==> src/rtl/id_branch_sequencer_pkg.sv <==
// Shared definitions for the ID-stage branch delay-slot sequencer: state
// encoding, MIPS opcode/funct field values and the slot-count helper.
package id_branch_sequencer_pkg;

  typedef enum logic [1:0] {
    ST_IDLE  = 2'd0,
    ST_SLOT  = 2'd1,
    ST_ANNUL = 2'd2
  } seq_state_e;

  // Primary opcode field (instr[31:26]).
  localparam logic [5:0] OP_SPECIAL = 6'h00;
  localparam logic [5:0] OP_REGIMM  = 6'h01;
  localparam logic [5:0] OP_J       = 6'h02;
  localparam logic [5:0] OP_JAL     = 6'h03;
  localparam logic [5:0] OP_BEQ     = 6'h04;
  localparam logic [5:0] OP_BNE     = 6'h05;
  localparam logic [5:0] OP_BLEZ    = 6'h06;
  localparam logic [5:0] OP_BGTZ    = 6'h07;
  localparam logic [5:0] OP_COP0    = 6'h10;
  localparam logic [5:0] OP_BEQL    = 6'h14;
  localparam logic [5:0] OP_BNEL    = 6'h15;
  localparam logic [5:0] OP_BLEZL   = 6'h16;
  localparam logic [5:0] OP_BGTZL   = 6'h17;

  // Function field (instr[5:0]).
  localparam logic [5:0] FN_JR      = 6'h08;
  localparam logic [5:0] FN_JALR    = 6'h09;
  localparam logic [5:0] FN_ERET    = 6'h18;

  // Number of delay slots the decoded control transfer owns.
  function automatic logic [1:0] eff_slots(input logic       is_eret,
                                           input logic       eret_slot,
                                           input logic [1:0] delay_slots);
    return (is_eret && !eret_slot) ? 2'd0 : delay_slots;
  endfunction

endpackage

==> src/rtl/id_branch_sequencer_slot_counter.sv <==
// Loadable down-counter tracking delay slots still to come after the
// current one; clear has priority over load, load over decrement.
module id_branch_sequencer_slot_counter (
  input  logic       clk,
  input  logic       reset_n,
  input  logic       clear,
  input  logic       load,
  input  logic [1:0] load_val,
  input  logic       dec,
  output logic [1:0] count,
  output logic       zero
);

  logic [1:0] count_q;

  // NOTE: sequential state is always assigned with <= so every flop samples
  // pre-edge values regardless of the order of statements or blocks.
  always_ff @(posedge clk or negedge reset_n) begin
    if (!reset_n) begin
      count_q <= 2'd0;
    end else if (clear) begin
      count_q <= 2'd0;
    end else if (load) begin
      count_q <= load_val;
    end else if (dec && (count_q != 2'd0)) begin
      count_q <= count_q - 2'd1;
    end
  end

  assign count = count_q;
  assign zero  = (count_q == 2'd0);

endmodule

==> src/rtl/id_branch_sequencer.sv <==
// ID-stage delay-slot sequencer: tracks the slots following a control
// transfer, marks/annuls slot instructions and times the fetch redirect.
module id_branch_sequencer #(
  parameter int DELAY_SLOTS = 1,
  parameter int LIKELY_EN   = 1,
  parameter int ERET_SLOT   = 0
) (
  input  logic        clk,
  input  logic        reset_n,
  input  logic        id_valid,
  input  logic        stall,
  input  logic        flush,
  input  logic        is_branch,
  input  logic        is_likely,
  input  logic        is_eret,
  input  logic        taken,
  input  logic [31:0] id_pc,
  output logic        redirect,
  output logic        in_slot,
  output logic        annul,
  output logic [31:0] epc_base,
  output logic [1:0]  slots_left,
  output logic        slot_err
);

  import id_branch_sequencer_pkg::*;

  seq_state_e  state_q, state_d;
  logic [31:0] branch_pc_q;
  logic        tkn_q;

  logic        advance;
  logic        likely_eff;
  logic [1:0]  n_eff;
  logic        capture;
  logic        load_cnt;
  logic        dec_cnt;
  logic        redirect_c;
  logic [1:0]  cnt_q;
  logic        cnt_zero;

  assign advance    = id_valid & ~stall & ~flush;
  assign likely_eff = (LIKELY_EN != 0) & is_likely;
  assign n_eff      = eff_slots(is_eret, ERET_SLOT != 0, 2'(DELAY_SLOTS));

  id_branch_sequencer_slot_counter u_slot_counter (
    .clk      (clk),
    .reset_n  (reset_n),
    .clear    (flush),
    .load     (load_cnt),
    .load_val (n_eff - 2'd1),
    .dec      (dec_cnt),
    .count    (cnt_q),
    .zero     (cnt_zero)
  );

  always_ff @(posedge clk or negedge reset_n) begin
    if (!reset_n) begin
      state_q <= ST_IDLE;
    end else begin
      state_q <= state_d;
    end
  end

  always_ff @(posedge clk or negedge reset_n) begin
    if (!reset_n) begin
      branch_pc_q <= 32'd0;
      tkn_q       <= 1'b0;
    end else if (flush) begin
      tkn_q       <= 1'b0;
    end else if (capture) begin
      branch_pc_q <= id_pc;
      tkn_q       <= taken;
    end
  end

  // NOTE: every signal driven here gets a default first, so no path through
  // the case statement can leave one unassigned and infer a latch.
  always_comb begin
    state_d    = state_q;
    capture    = 1'b0;
    load_cnt   = 1'b0;
    dec_cnt    = 1'b0;
    redirect_c = 1'b0;
    in_slot    = 1'b0;
    annul      = 1'b0;
    epc_base   = id_pc;
    slots_left = 2'd0;
    slot_err   = 1'b0;

    unique case (state_q)
      ST_IDLE: begin
        if (advance && is_branch) begin
          if (n_eff == 2'd0) begin
            redirect_c = taken;
          end else begin
            capture  = 1'b1;
            load_cnt = 1'b1;
            state_d  = (likely_eff && !taken) ? ST_ANNUL : ST_SLOT;
          end
        end
      end
      ST_SLOT, ST_ANNUL: begin
        in_slot    = 1'b1;
        annul      = (state_q == ST_ANNUL);
        epc_base   = branch_pc_q;
        slots_left = cnt_q;
        // A branch in a slot is reported and otherwise ignored.
        slot_err   = advance & is_branch;
        if (advance) begin
          if (cnt_zero) begin
            state_d    = ST_IDLE;
            redirect_c = tkn_q;
          end else begin
            dec_cnt = 1'b1;
          end
        end
      end
      default: state_d = ST_IDLE;
    endcase

    if (flush) begin
      state_d = ST_IDLE;
    end
  end

  // A zero-slot transfer decodes combinationally from the inputs, so it is
  // masked explicitly while reset is held.
  assign redirect = redirect_c & reset_n;

endmodule

==> config.mk <==
export PLATFORM = asap7
export DESIGN_NAME = id_branch_sequencer
export DESIGN_NICKNAME = d
export VERILOG_FILES = /design/src/rtl/id_branch_sequencer_pkg.sv /design/src/rtl/id_branch_sequencer_slot_counter.sv /design/src/rtl/id_branch_sequencer.sv
export SDC_FILE = /design/constraint.sdc
export NUM_CORES = 1
export LEC_CHECK = 0
export BUFFER_PORTS_ARGS = -buffer_cell BUFx2_ASAP7_75t_R
export CORE_MARGIN = 1
export CORE_UTILIZATION = 25
export CORNER = TC
export DETAILED_ROUTE_END_ITERATION = 12
export PLACE_DENSITY = 0.52
export SYNTH_ARGS = -nofsm -noshare
export SYNTH_HDL_FRONTEND = slang
export SYNTH_HIERARCHICAL = 1
export SYNTH_MINIMUM_KEEP_SIZE = 0
export SYNTH_SLANG_ARGS = --single-unit
==> constraint.sdc <==
# times in ps, capacitances in fF
create_clock -name clk -period 387 [get_ports clk]
set_input_delay 38.7 -clock clk [delete_from_list [all_inputs] [get_ports clk]]
set_output_delay 38.7 -clock clk [all_outputs]
set_load 10 [all_outputs]
## Word level (Yosys, flattened, before mapping)

Cells that the tools add are included.

- Output and inout port bits: 38
- Word-level logic and storage cells: 60
- Bits of input ports: 41
- Register bits: 37

- Bitwise operators: 6
- Equality and inequality tests: 6
- Add/subtract/negate cells: 2
- Reductions and logical operators: 13
- Multiplexer cells: 29

Operators by type and width:

| operator | count |
|---|---|
| 32-bit 2-to-1 mux | 1 |
| 2-bit 2-to-1 mux | 10 |
| 1-bit 2-to-1 mux | 16 |
| 3-bit inequality test, second input constant | 4 |
| 2-bit zero test | 3 |
| 1-bit bitwise AND | 4 |
| 2-bit one-hot mux with 2 select lines | 1 |
| 4-bit AND reduction | 1 |
| 2-bit nonzero test | 2 |
| 1-bit logical AND | 3 |
| 3-bit nonzero test | 1 |
| 2-bit by 1-bit == test with 1-bit output, second input constant | 1 |
| 2-bit == test, second input constant | 1 |
| 1-bit inverter | 2 |
| 1-bit one-hot mux with 2 select lines | 1 |
| 2-bit AND reduction | 1 |
| 2-bit OR reduction | 1 |
| 1-bit by 1-bit subtractor with 2-bit output, second input constant | 1 |
| 2-bit by 1-bit subtractor with 2-bit output, second input constant | 1 |
| 1-bit zero test | 1 |

## Depth between registers and ports, before layout

Gate-level depths: netlist (run 1).

- Word-level depth: 9
- Depth in mapped cells: 8

## Modules after synthesis

The synthesis (run 1) kept the hierarchy.

By module, submodules not included:

| module | times used | area each (um^2) | cells an instance |
|---|---|---|---|
| id_branch_sequencer | 1 | 30.793 | 244 |
| id_branch_sequencer_slot_counter | 1 | 1.852 | 15 |

## Least setup slack after synthesis (run 1)

Ideal clock, no wire load.

- Path kind: flip-flop to output port
- Start: reg state_q[0]
- End: out epc_base[10]
- Cell stages (with the launch flop): 5
- Required time: 348.3 ps
- Path slack: 92.0 ps
- Arrival time: 256.3 ps
- Cells stage by stage: DFFASRHQNx1 -> XNOR2x2 -> INVx1 -> BUFx3 -> AO21x1

- Word-level cells in the longest chain between the ends: 3
- Elaborated cells between the ends (all ways): 4
- Those cells by class: eq/ne (2); mux (1); reduce/logical (1)

RTL lines:

| item | line | source |
|---|---|---|
| start: declaration | id_branch_sequencer.sv:28 | `seq_state_e state_q, state_d;` |
| start signal: assignment | id_branch_sequencer.sv:61 | `state_q <= state_d;` |
| 2-bit == test / 2-bit by 1-bit == test with 1-bit output (equally long branches) | id_branch_sequencer.sv:91 | `unique case (state_q)` |
| 2-bit OR reduction (*) | id_branch_sequencer.sv:91 |  |
| 32-bit 2-to-1 mux (*) | id_branch_sequencer.sv:91 |  |
| end: declaration | id_branch_sequencer.sv:21 | `output logic [31:0] epc_base,` |

Mark *: on every way between the ends. The rest lies on a longest branch, timed or not.

## Worst setup path after layout (run 1)

- Start: reg state_q[0]
- End: out epc_base[22]

The elaborated chain is that of the path after synthesis.

==> flow_summary.toml, run 1 <==
[routing]
m3_length_um = 374
ant_nets = 0
wl_m2_um = 324
via_count = 2677
wire_per_inst_um = 1.750
via_per_inst = 5.871
drc = 0
dr.pass1.iters = 2
drtIter0Drc = 58
routed_wl_um = 798
routed-wl-m4_um = 63

[cells_and_area]
syn2layout_area_growth_pct = 29.43
nets = 413
fillers = 682
layout_common_cells = "81 x BUFx2, 46 x INVx1, 37 x DFFASRHQNx1, 37 x TIEHIx1, 36 x AND2x2"
n_antenna_cell = 0
drive_above_1_share = 0.4516
final_common_cell = "BUFx2"

[min_path]
hold_path_startpoint = "flush"
whs_path_depth = 2
hold_path.class = "input pin to register"
hold_path_end = "u_slot_counter/count[0]"

[cts]
cts.path.max_buffers = 2
cts-resized-gates = 0
insertion_delay_ps = 55
postCtsSetupBuffers = 0
tritoncts.num_buffers = 5
path_clk_slew_ps = 21
clockRootBuffer = "BUFx4"
cts_max_level = 2
clock-sinks = 37
cts_tree = "built"

[synthesis]
ys_seq_elements = 37
synth_area_leaders = "DFFASRHQNx1 43%, OA21x2 10%, AND2x2 9.6%"
syn_area_per_cell_um2 = 0.1260
synth_top_area_frac = 0.4297
synth_cell_types = 26
seq_area_frac_synth = 0.4297
synth_warnings = 33
synth_cells = 259
netlist_area_um2 = 32.65
synth_top_area_cell = "DFFASRHQNx1"

[timing]
post-route-min-period_ps = 368.8
post-route-period-util = 0.9531
setup_tns_ps = 0
rsz0062_at_grt = "false"
final-setup-viol-count = 0
hold_viol_final = 0
holdWs_ps = 8.798
maxSlewHeadroom = 0.6664
worst_pin_slew_ps = 106.8
fin_skew_ps = 2.872
drv_slew = 0
clock.fmax_mhz = 2711

[global_route]
grt_pass1_vias = 2532
grt_max_degree = 35
grt_remaining_overflow = 0
grt_pass1_wl_um = 1231
track_usage = 0.05342

[setup_path]
crit_path_end_kind = "primary output"
crit_buf_inv = 3
cp_max_fo = 18
crit_chain = "XNOR2x2 -> INVx1 -> BUFx3 -> AO21x1 -> BUFx2"
cp.required_ps = 348
r2r_start = "state_q[0]"
critical_path.top_delay_family = "buffers and inverters"
cp_slowest_stage_delay_ps = 82
cp_slowest_cell = "DFFASRHQNx1"
path_class = "register to primary output"
reg2reg_to = "u_slot_counter/count[1]"
startpoint_type = "register"
r2r_slack_ps = 34
worstPathArrival_ps = 330
r2r_cells = 7

[floorplanning]
fp.dieW_um = 13.43
fp.dieArea_um2 = 180.3
ios = 79
row_count = 42
core-area_um2 = 129.2
fp.dieH_um = 13.43
initial_core_util = 0.2527

[placed_design]
place.gp.congestion = 0.5106
port_buffers = 78
dp_hpwl_um = 577.6

[power]
leakagePower_nw = 29.38
worst_ir_drop_vdd_v = 0.001719
powerDensity_mw_per_mm2 = 7558

[status]
run_status = "completed"

[job]
maxCapViolations = 0
-- logic make-up after synthesis --
| kind of cell | after synthesis | share of synthesized area |
|---|---|---|
| AND/OR/NAND/NOR | 85 | 0.2331 |
| AO/OA/AOI/OAI | 71 | 0.2144 |
| buffers and inverters | 63 | 0.1152 |
| flip-flops | 37 | 0.4297 |
| other | 2 | 0.002680 |
| XOR/XNOR | 1 | 0.004913 |
-- flip-flops by register name, indices dropped and copies added, names as in the netlist --
signal	count
branch_pc_q	32
state_q	2
tkn_q	1
u_slot_counter/count	2
-- what timing repair did --
item,CTS,global route
setup endpoints to repair,0,20
hold buffers,2,0
hold endpoints to repair,3,0
-- synthesized netlist by cell type --
| cell | instances |
|---|---|
| OAI21x1 | 2 |
| OR5x1 | 3 |
| XNOR2x2 | 1 |
| BUFx3 | 4 |
| AOI22x1 | 1 |
| OA211x2 | 1 |
| BUFx2 | 8 |
| OR3x1 | 33 |
| OA21x2 | 32 |
| BUFx12f | 1 |
| AO21x1 | 32 |
| BUFx4f | 1 |
| AND2x2 | 36 |
| DFFASRHQNx1 | 37 |
| OR4x1 | 2 |
| NOR2x2 | 1 |
| NAND2x1 | 3 |
| AO33x2 | 1 |
| INVx1 | 46 |
| BUFx6f | 3 |
| OR2x2 | 2 |
| AOI211x1 | 1 |
| AND3x1 | 1 |
| TIEHIx1 | 2 |
| AO32x1 | 1 |
| NOR2x1 | 4 |
-- worst max path at each step --
stage / cells after the start / startpoint / endpoint
CTS: 5 / state_q[0] / epc_base[22]
global placement: 7 / state_q[0] / u_slot_counter/count[1]
finish: 5 / state_q[0] / epc_base[22]
global route: 5 / state_q[0] / epc_base[22]
floorplan: 4 / state_q[0] / epc_base[10]
detailed placement: 7 / state_q[0] / u_slot_counter/count[1]
-- power by group --
group,internal [mW],switching (mW)
sequential,0.130,0.00722
clock,0.0346,0.0355
combinational,0.0486,0.0631
-- final cells by class --
type	count	area, um2	area share
Tap cell	84	2.449	0.05797
Tie cell	37	1.618	0.03830
Sequential cell	37	14.03	0.3320
Timing Repair Buffer	87	6.444	0.1525
Multi-Input combinational cell	158	14.94	0.3537
Clock buffer	7	0.7582	0.01794
Inverter	46	2.012	0.04762
-- per-stage QoR --
step           power [mW]  cell area, um2  std cells  setup slack (ps)  utilization
5_1_grt            0.3316           42.25        456             7.101       0.3270
4_1_cts            0.3223           42.08        455             7.406       0.3257
2_1_floorplan      0.2308           34.18        294             92.04            -
3_5_place_dp       0.2519           41.17        446             59.27       0.3187
6_report           0.3193           42.25        456             18.17       0.3270
3_3_place_gp       0.2516           41.17        446             63.87       0.3187
-- worst reg2reg max path, delay by kind of cell, from the launching register on --
| kind | cells | stage delay, ps |
|---|---|---|
| buffers and inverters | 1 | 51 |
| and+or+nand+nor | 5 | 197 |
| DFF | 1 | 82 |
| AOI/OAI and AO/OA | 1 | 19 |
-- layer usage --
metal  track usage  vias to the layer above  share of wire
M5         0.01578                        0          0.045
M3          0.1041                      146           0.47
M1               -                     1024              -
M2          0.1202                     1457           0.41
M4         0.02108                       50          0.079
M6               0                        0              0
M7               0                        -              0
Note: power is estimated with default switching activity, not from simulation.
==> run 2, diff against run 1 <==
--- a/config.mk
+++ b/config.mk
@@ -10,6 +10,7 @@
 export CORE_UTILIZATION = 25
 export CORNER = TC
 export DETAILED_ROUTE_END_ITERATION = 12
+export MAX_ROUTING_LAYER = M5
 export PLACE_DENSITY = 0.52
 export SYNTH_ARGS = -nofsm -noshare
 export SYNTH_HDL_FRONTEND = slang
==> run 2 against run 1 <==
Clock-buffer cell count unchanged. Total power about the same. Largest cell class unchanged. Highest routed layer unchanged. Clock skew down 0.17 ps. Clock power about the same. Flip-flop and latch count unchanged.
==> flow_summary.toml, run 2 (synthesis gave the netlist of run 1 again) <==
[timing]
drv_slew = 0
post-route-min-period_ps = 366.5
maxSlewHeadroom = 0.6682
setup_ws_ps = 20.48
final-setup-viol-count = 0
setup_tns_ps = 0
fin_skew_ps = 2.701
worst_pin_slew_ps = 106.2
post-route-period-util = 0.9471
rsz0062_at_grt = "false"
hold_viol_final = 0
clock.fmax_mhz = 2728

[routing]
ant_nets = 0
via_per_inst = 5.853
via_count = 2669
routed_wl_um = 812
drtIter0Drc = 42
dr.pass1.iters = 4
wire_per_inst_um = 1.781
drc = 0

[placed_design]
place.gp.congestion = 0.5326
port_buffers = 78
dp_hpwl_um = 576.6
post-place-cells = 446
dp_slack_ps = 59.36

[cts]
cts-resized-gates = 0
path_clk_slew_ps = 21
cts_max_level = 2
insertion_delay_ps = 55
clock-sinks = 37
cts_tree = "built"
clockRootBuffer = "BUFx4"
cts.path.max_buffers = 2
tritoncts.num_buffers = 5

[cells_and_area]
final_common_cell = "BUFx2"
syn2layout_area_growth_pct = 29.43
final_util = 0.3270
top_register = "branch_pc_q"
nets = 413
n_antenna_cell = 0
drive_above_1_share = 0.4516
fillers = 675
fin_cells = 456
largest_reg_flops = 32
layout_common_cells = "81 x BUFx2, 46 x INVx1, 37 x DFFASRHQNx1, 37 x TIEHIx1, 36 x AND2x2"

[floorplanning]
initial_core_util = 0.2527
fp.dieW_um = 13.43
fp.dieH_um = 13.43
row_count = 42
ios = 79
core-area_um2 = 129.2
fp.dieArea_um2 = 180.3

[setup_path]
cp_max_fo = 18
path_class = "register to primary output"
cp.required_ps = 348
worstPathArrival_ps = 328
startpoint_type = "register"
crit_path_end_kind = "primary output"

[global_route]
grt_max_degree = 35
grt_pass1_wl_um = 1218
grt_remaining_overflow = 0
track_usage = 0.06935
grt_pass1_vias = 2563

[power]
totalPowerFinal_uw = 319.2
worst_ir_drop_vdd_v = 0.001671
leakagePower_nw = 29.38
powerDensity_mw_per_mm2 = 7553

[status]
run_status = "completed"

[min_path]
hold_path.class = "input pin to register"

[job]
maxCapViolations = 0
[run 2: cell counts in the layout (fill, tap and decap cells not counted)]
Identical to the previous run, type by type.
[run 2: final cells by class]
type,instances,area [um2],area share
multi-input cells,158,14.94,0.3537
flip-flops and latches,37,14.03,0.3320
repair buffers,87,6.444,0.1525
well taps,84,2.449,0.05797
inverters,46,2.012,0.04762
tie cells,37,1.618,0.03830
clock buffers,7,0.7582,0.01794
[run 2: repair_timing]
item | in CTS | in global routing
setup endpoints to repair | 0 | 23
hold buffers | 2 | 0
setup buffers | 0 | 0
hold endpoints to repair | 3 | 0
[run 2: layer usage]
metal	track usage	vias up	routed length, um
M5	0.02135	0	46
M2	0.1227	1456	338
M7	-	-	0
M4	0.01642	51	54
M3	0.1007	138	373
M1	-	1024	-
M6	-	0	0
[run 2: through the flow]
stage          hold slack, ps  area [um2]
2_1_floorplan           17.54       34.18
3_3_place_gp            38.00       41.17
3_5_place_dp            38.11       41.17
4_1_cts                 7.103       42.08
5_1_grt                 8.722       42.25
6_report                9.136       42.25
[run 2: worst paths after layout]
path,startpoint,slack (ps),to,depth (start not counted)
setup / recovery,state_q[0],20,epc_base[22],5
min in group asynchronous,reset_n,16,state_q[1],3
hold reg to reg,branch_pc_q[8],72,branch_pc_q[8],2
max in group asynchronous,reset_n,321,branch_pc_q[29],3
hold / removal,flush,9,u_slot_counter/count[0],2
setup reg to reg,state_q[0],46,u_slot_counter/count[1],7
[run 2: power by group]
| group | internal [mW] | switching (mW) |
|---|---|---|
| Combinational | 0.0486 | 0.0632 |
| Clock | 0.0346 | 0.0352 |
| Sequential | 0.130 | 0.00719 |
| Total | 0.213 | 0.106 |
[run 2: worst max-delay path, stage by stage (launching register included)]
cell,delay (ps)
DFFASRHQNx1,82
XNOR2x2,63
INVx1,21
BUFx3,37
AO21x1,27
BUFx2,38
==> run 3, diff against run 2 <==
--- a/config.mk
+++ b/config.mk
@@ -7,11 +7,11 @@
 export LEC_CHECK = 0
 export BUFFER_PORTS_ARGS = -buffer_cell BUFx2_ASAP7_75t_R
 export CORE_MARGIN = 1
-export CORE_UTILIZATION = 25
+export CORE_UTILIZATION = 40
 export CORNER = TC
 export DETAILED_ROUTE_END_ITERATION = 12
 export MAX_ROUTING_LAYER = M5
-export PLACE_DENSITY = 0.52
+export PLACE_DENSITY = 0.72
 export SYNTH_ARGS = -nofsm -noshare
 export SYNTH_HDL_FRONTEND = slang
 export SYNTH_HIERARCHICAL = 1
==> run 3 against run 2 <==
Sequential power about the same. Non-clock buffer count decreased by 2. Wire length decreased by 14%.
==> flow_summary.toml, run 3 (synthesis gave the netlist of run 1 again) <==
[cts]
cts_tree = "built"
cts_max_level = 2
tritoncts.num_buffers = 5
path_clk_slew_ps = 32
clock-sinks = 37
postCtsSetupBuffers = 0
cts-resized-gates = 0
cts.path.max_buffers = 2
clockRootBuffer = "BUFx2"
insertion_delay_ps = 52

[setup_path]
crit_path_end = "epc_base[30]"
cp_slowest_cell = "DFFASRHQNx1"
crit_path_end_kind = "primary output"
critical_path.top_delay_family = "buffers and inverters"
crit_chain = "XNOR2x2 -> BUFx3 -> AND2x2 -> AO21x1 -> BUFx2"
reg2reg_to = "u_slot_counter/count[0]"
cp_num_cells = 5
r2r_slack_ps = 93
path_class = "register to primary output"
crit_buf_inv = 2
worstPathArrival_ps = 330
startpoint = "state_q[0]"
r2r_cells = 6
r2r_start = "state_q[0]"
startpoint_type = "register"
cp.required_ps = 348
cp_max_fo = 22
cp_slowest_stage_delay_ps = 76

[placed_design]
dp_slack_ps = 80.17
place.gp.congestion = 0.5473
place_area_um2 = 40.56
dp_hpwl_um = 496.5
post-place-cells = 427
port_buffers = 78

[timing]
post-route-min-period_ps = 369.1
hold_viol_final = 0
post-route-period-util = 0.9537
fin_skew_ps = 4.298
setup_ws_ps = 17.93
setup_tns_ps = 0
final-setup-viol-count = 0
drv_slew = 0
holdWs_ps = 6.177
rsz0062_at_grt = "false"
worst_pin_slew_ps = 141.5
clock.fmax_mhz = 2709
maxSlewHeadroom = 0.5579

[min_path]
hold_path.class = "input pin to register"

[global_route]
grt_max_degree = 39
grt_pass1_vias = 2507
track_usage = 0.09255
grt_remaining_overflow = 0
grt_pass1_wl_um = 1146

[power]
leakagePower_nw = 29.23
totalPowerFinal_uw = 325.6
powerDensity_mw_per_mm2 = 7836
worst_ir_drop_vdd_v = 0.001605

[routing]
via_count = 2630
via_per_inst = 6.032
drc = 0
drtIter0Drc = 66
routed_wl_um = 700
dr.pass1.iters = 4
ant_nets = 0
wire_per_inst_um = 1.606

[cells_and_area]
fin_area_um2 = 41.55
layout_common_cells = "84 x BUFx2, 46 x INVx1, 37 x DFFASRHQNx1, 37 x TIEHIx1, 36 x AND2x2"
syn2layout_area_growth_pct = 27.29
top_register = "branch_pc_q"
fin_cells = 436
nets = 410
final_util = 0.5203
n_antenna_cell = 0
final_common_cell = "BUFx2"
largest_reg_flops = 32
drive_above_1_share = 0.4514

[floorplanning]
fp.dieArea_um2 = 121.7
ios = 79
fp.dieH_um = 11.03
fp.dieW_um = 11.03
row_count = 33
initial_core_util = 0.4087
core-area_um2 = 79.87

[status]
run_status = "completed"

[job]
maxCapViolations = 0
==> run 3: cell count changes in the layout (fill, tap and decap cells not counted), sizes merged <==
cell / delta
BUF: -1
XNOR2: -1
==> run 3: repair_timing <==
item / in CTS / in global routing
hold buffers: 1 / 0
endpoints found under the hold margin: 18 / 0
endpoints found under the setup margin: 0 / 0
==> run 3: layout make-up <==
type	instances	area [um2]
flip-flops and latches	37	14.03
tie cells	37	1.618
fillers	470	38.32
well taps	66	1.925
inverters	46	2.012
multi-input cells	157	14.77
clock buffers	8	0.9185
repair buffers	85	6.284
==> run 3: report_power, final <==
group | internal, mW | switching [mW]
logic | 0.0483 | 0.0629
registers | 0.130 | 0.00691
clock network | 0.0411 | 0.0366
total | 0.219 | 0.106
==> run 3: worst min-delay path by stage <==
stage          startpoint                      end  slack, ps  cells after the start
5_1_grt             flush  u_slot_counter/count[0]          6                      2
3_3_place_gp      reset_n          branch_pc_q[20]         55                      1
2_1_floorplan     reset_n           branch_pc_q[0]         18                      0
4_1_cts             flush  u_slot_counter/count[0]          5                      2
6_report            flush  u_slot_counter/count[0]          6                      2
3_5_place_dp      reset_n          branch_pc_q[20]         56                      1
==> run 3: layer usage <==
metal,vias up,track usage,wire [um]
M1,1020,-,-
M4,48,0.02464,57
M5,0,0.02867,40
M2,1403,0.1565,279
M7,-,-,0
M6,0,-,0
M3,159,0.1392,323
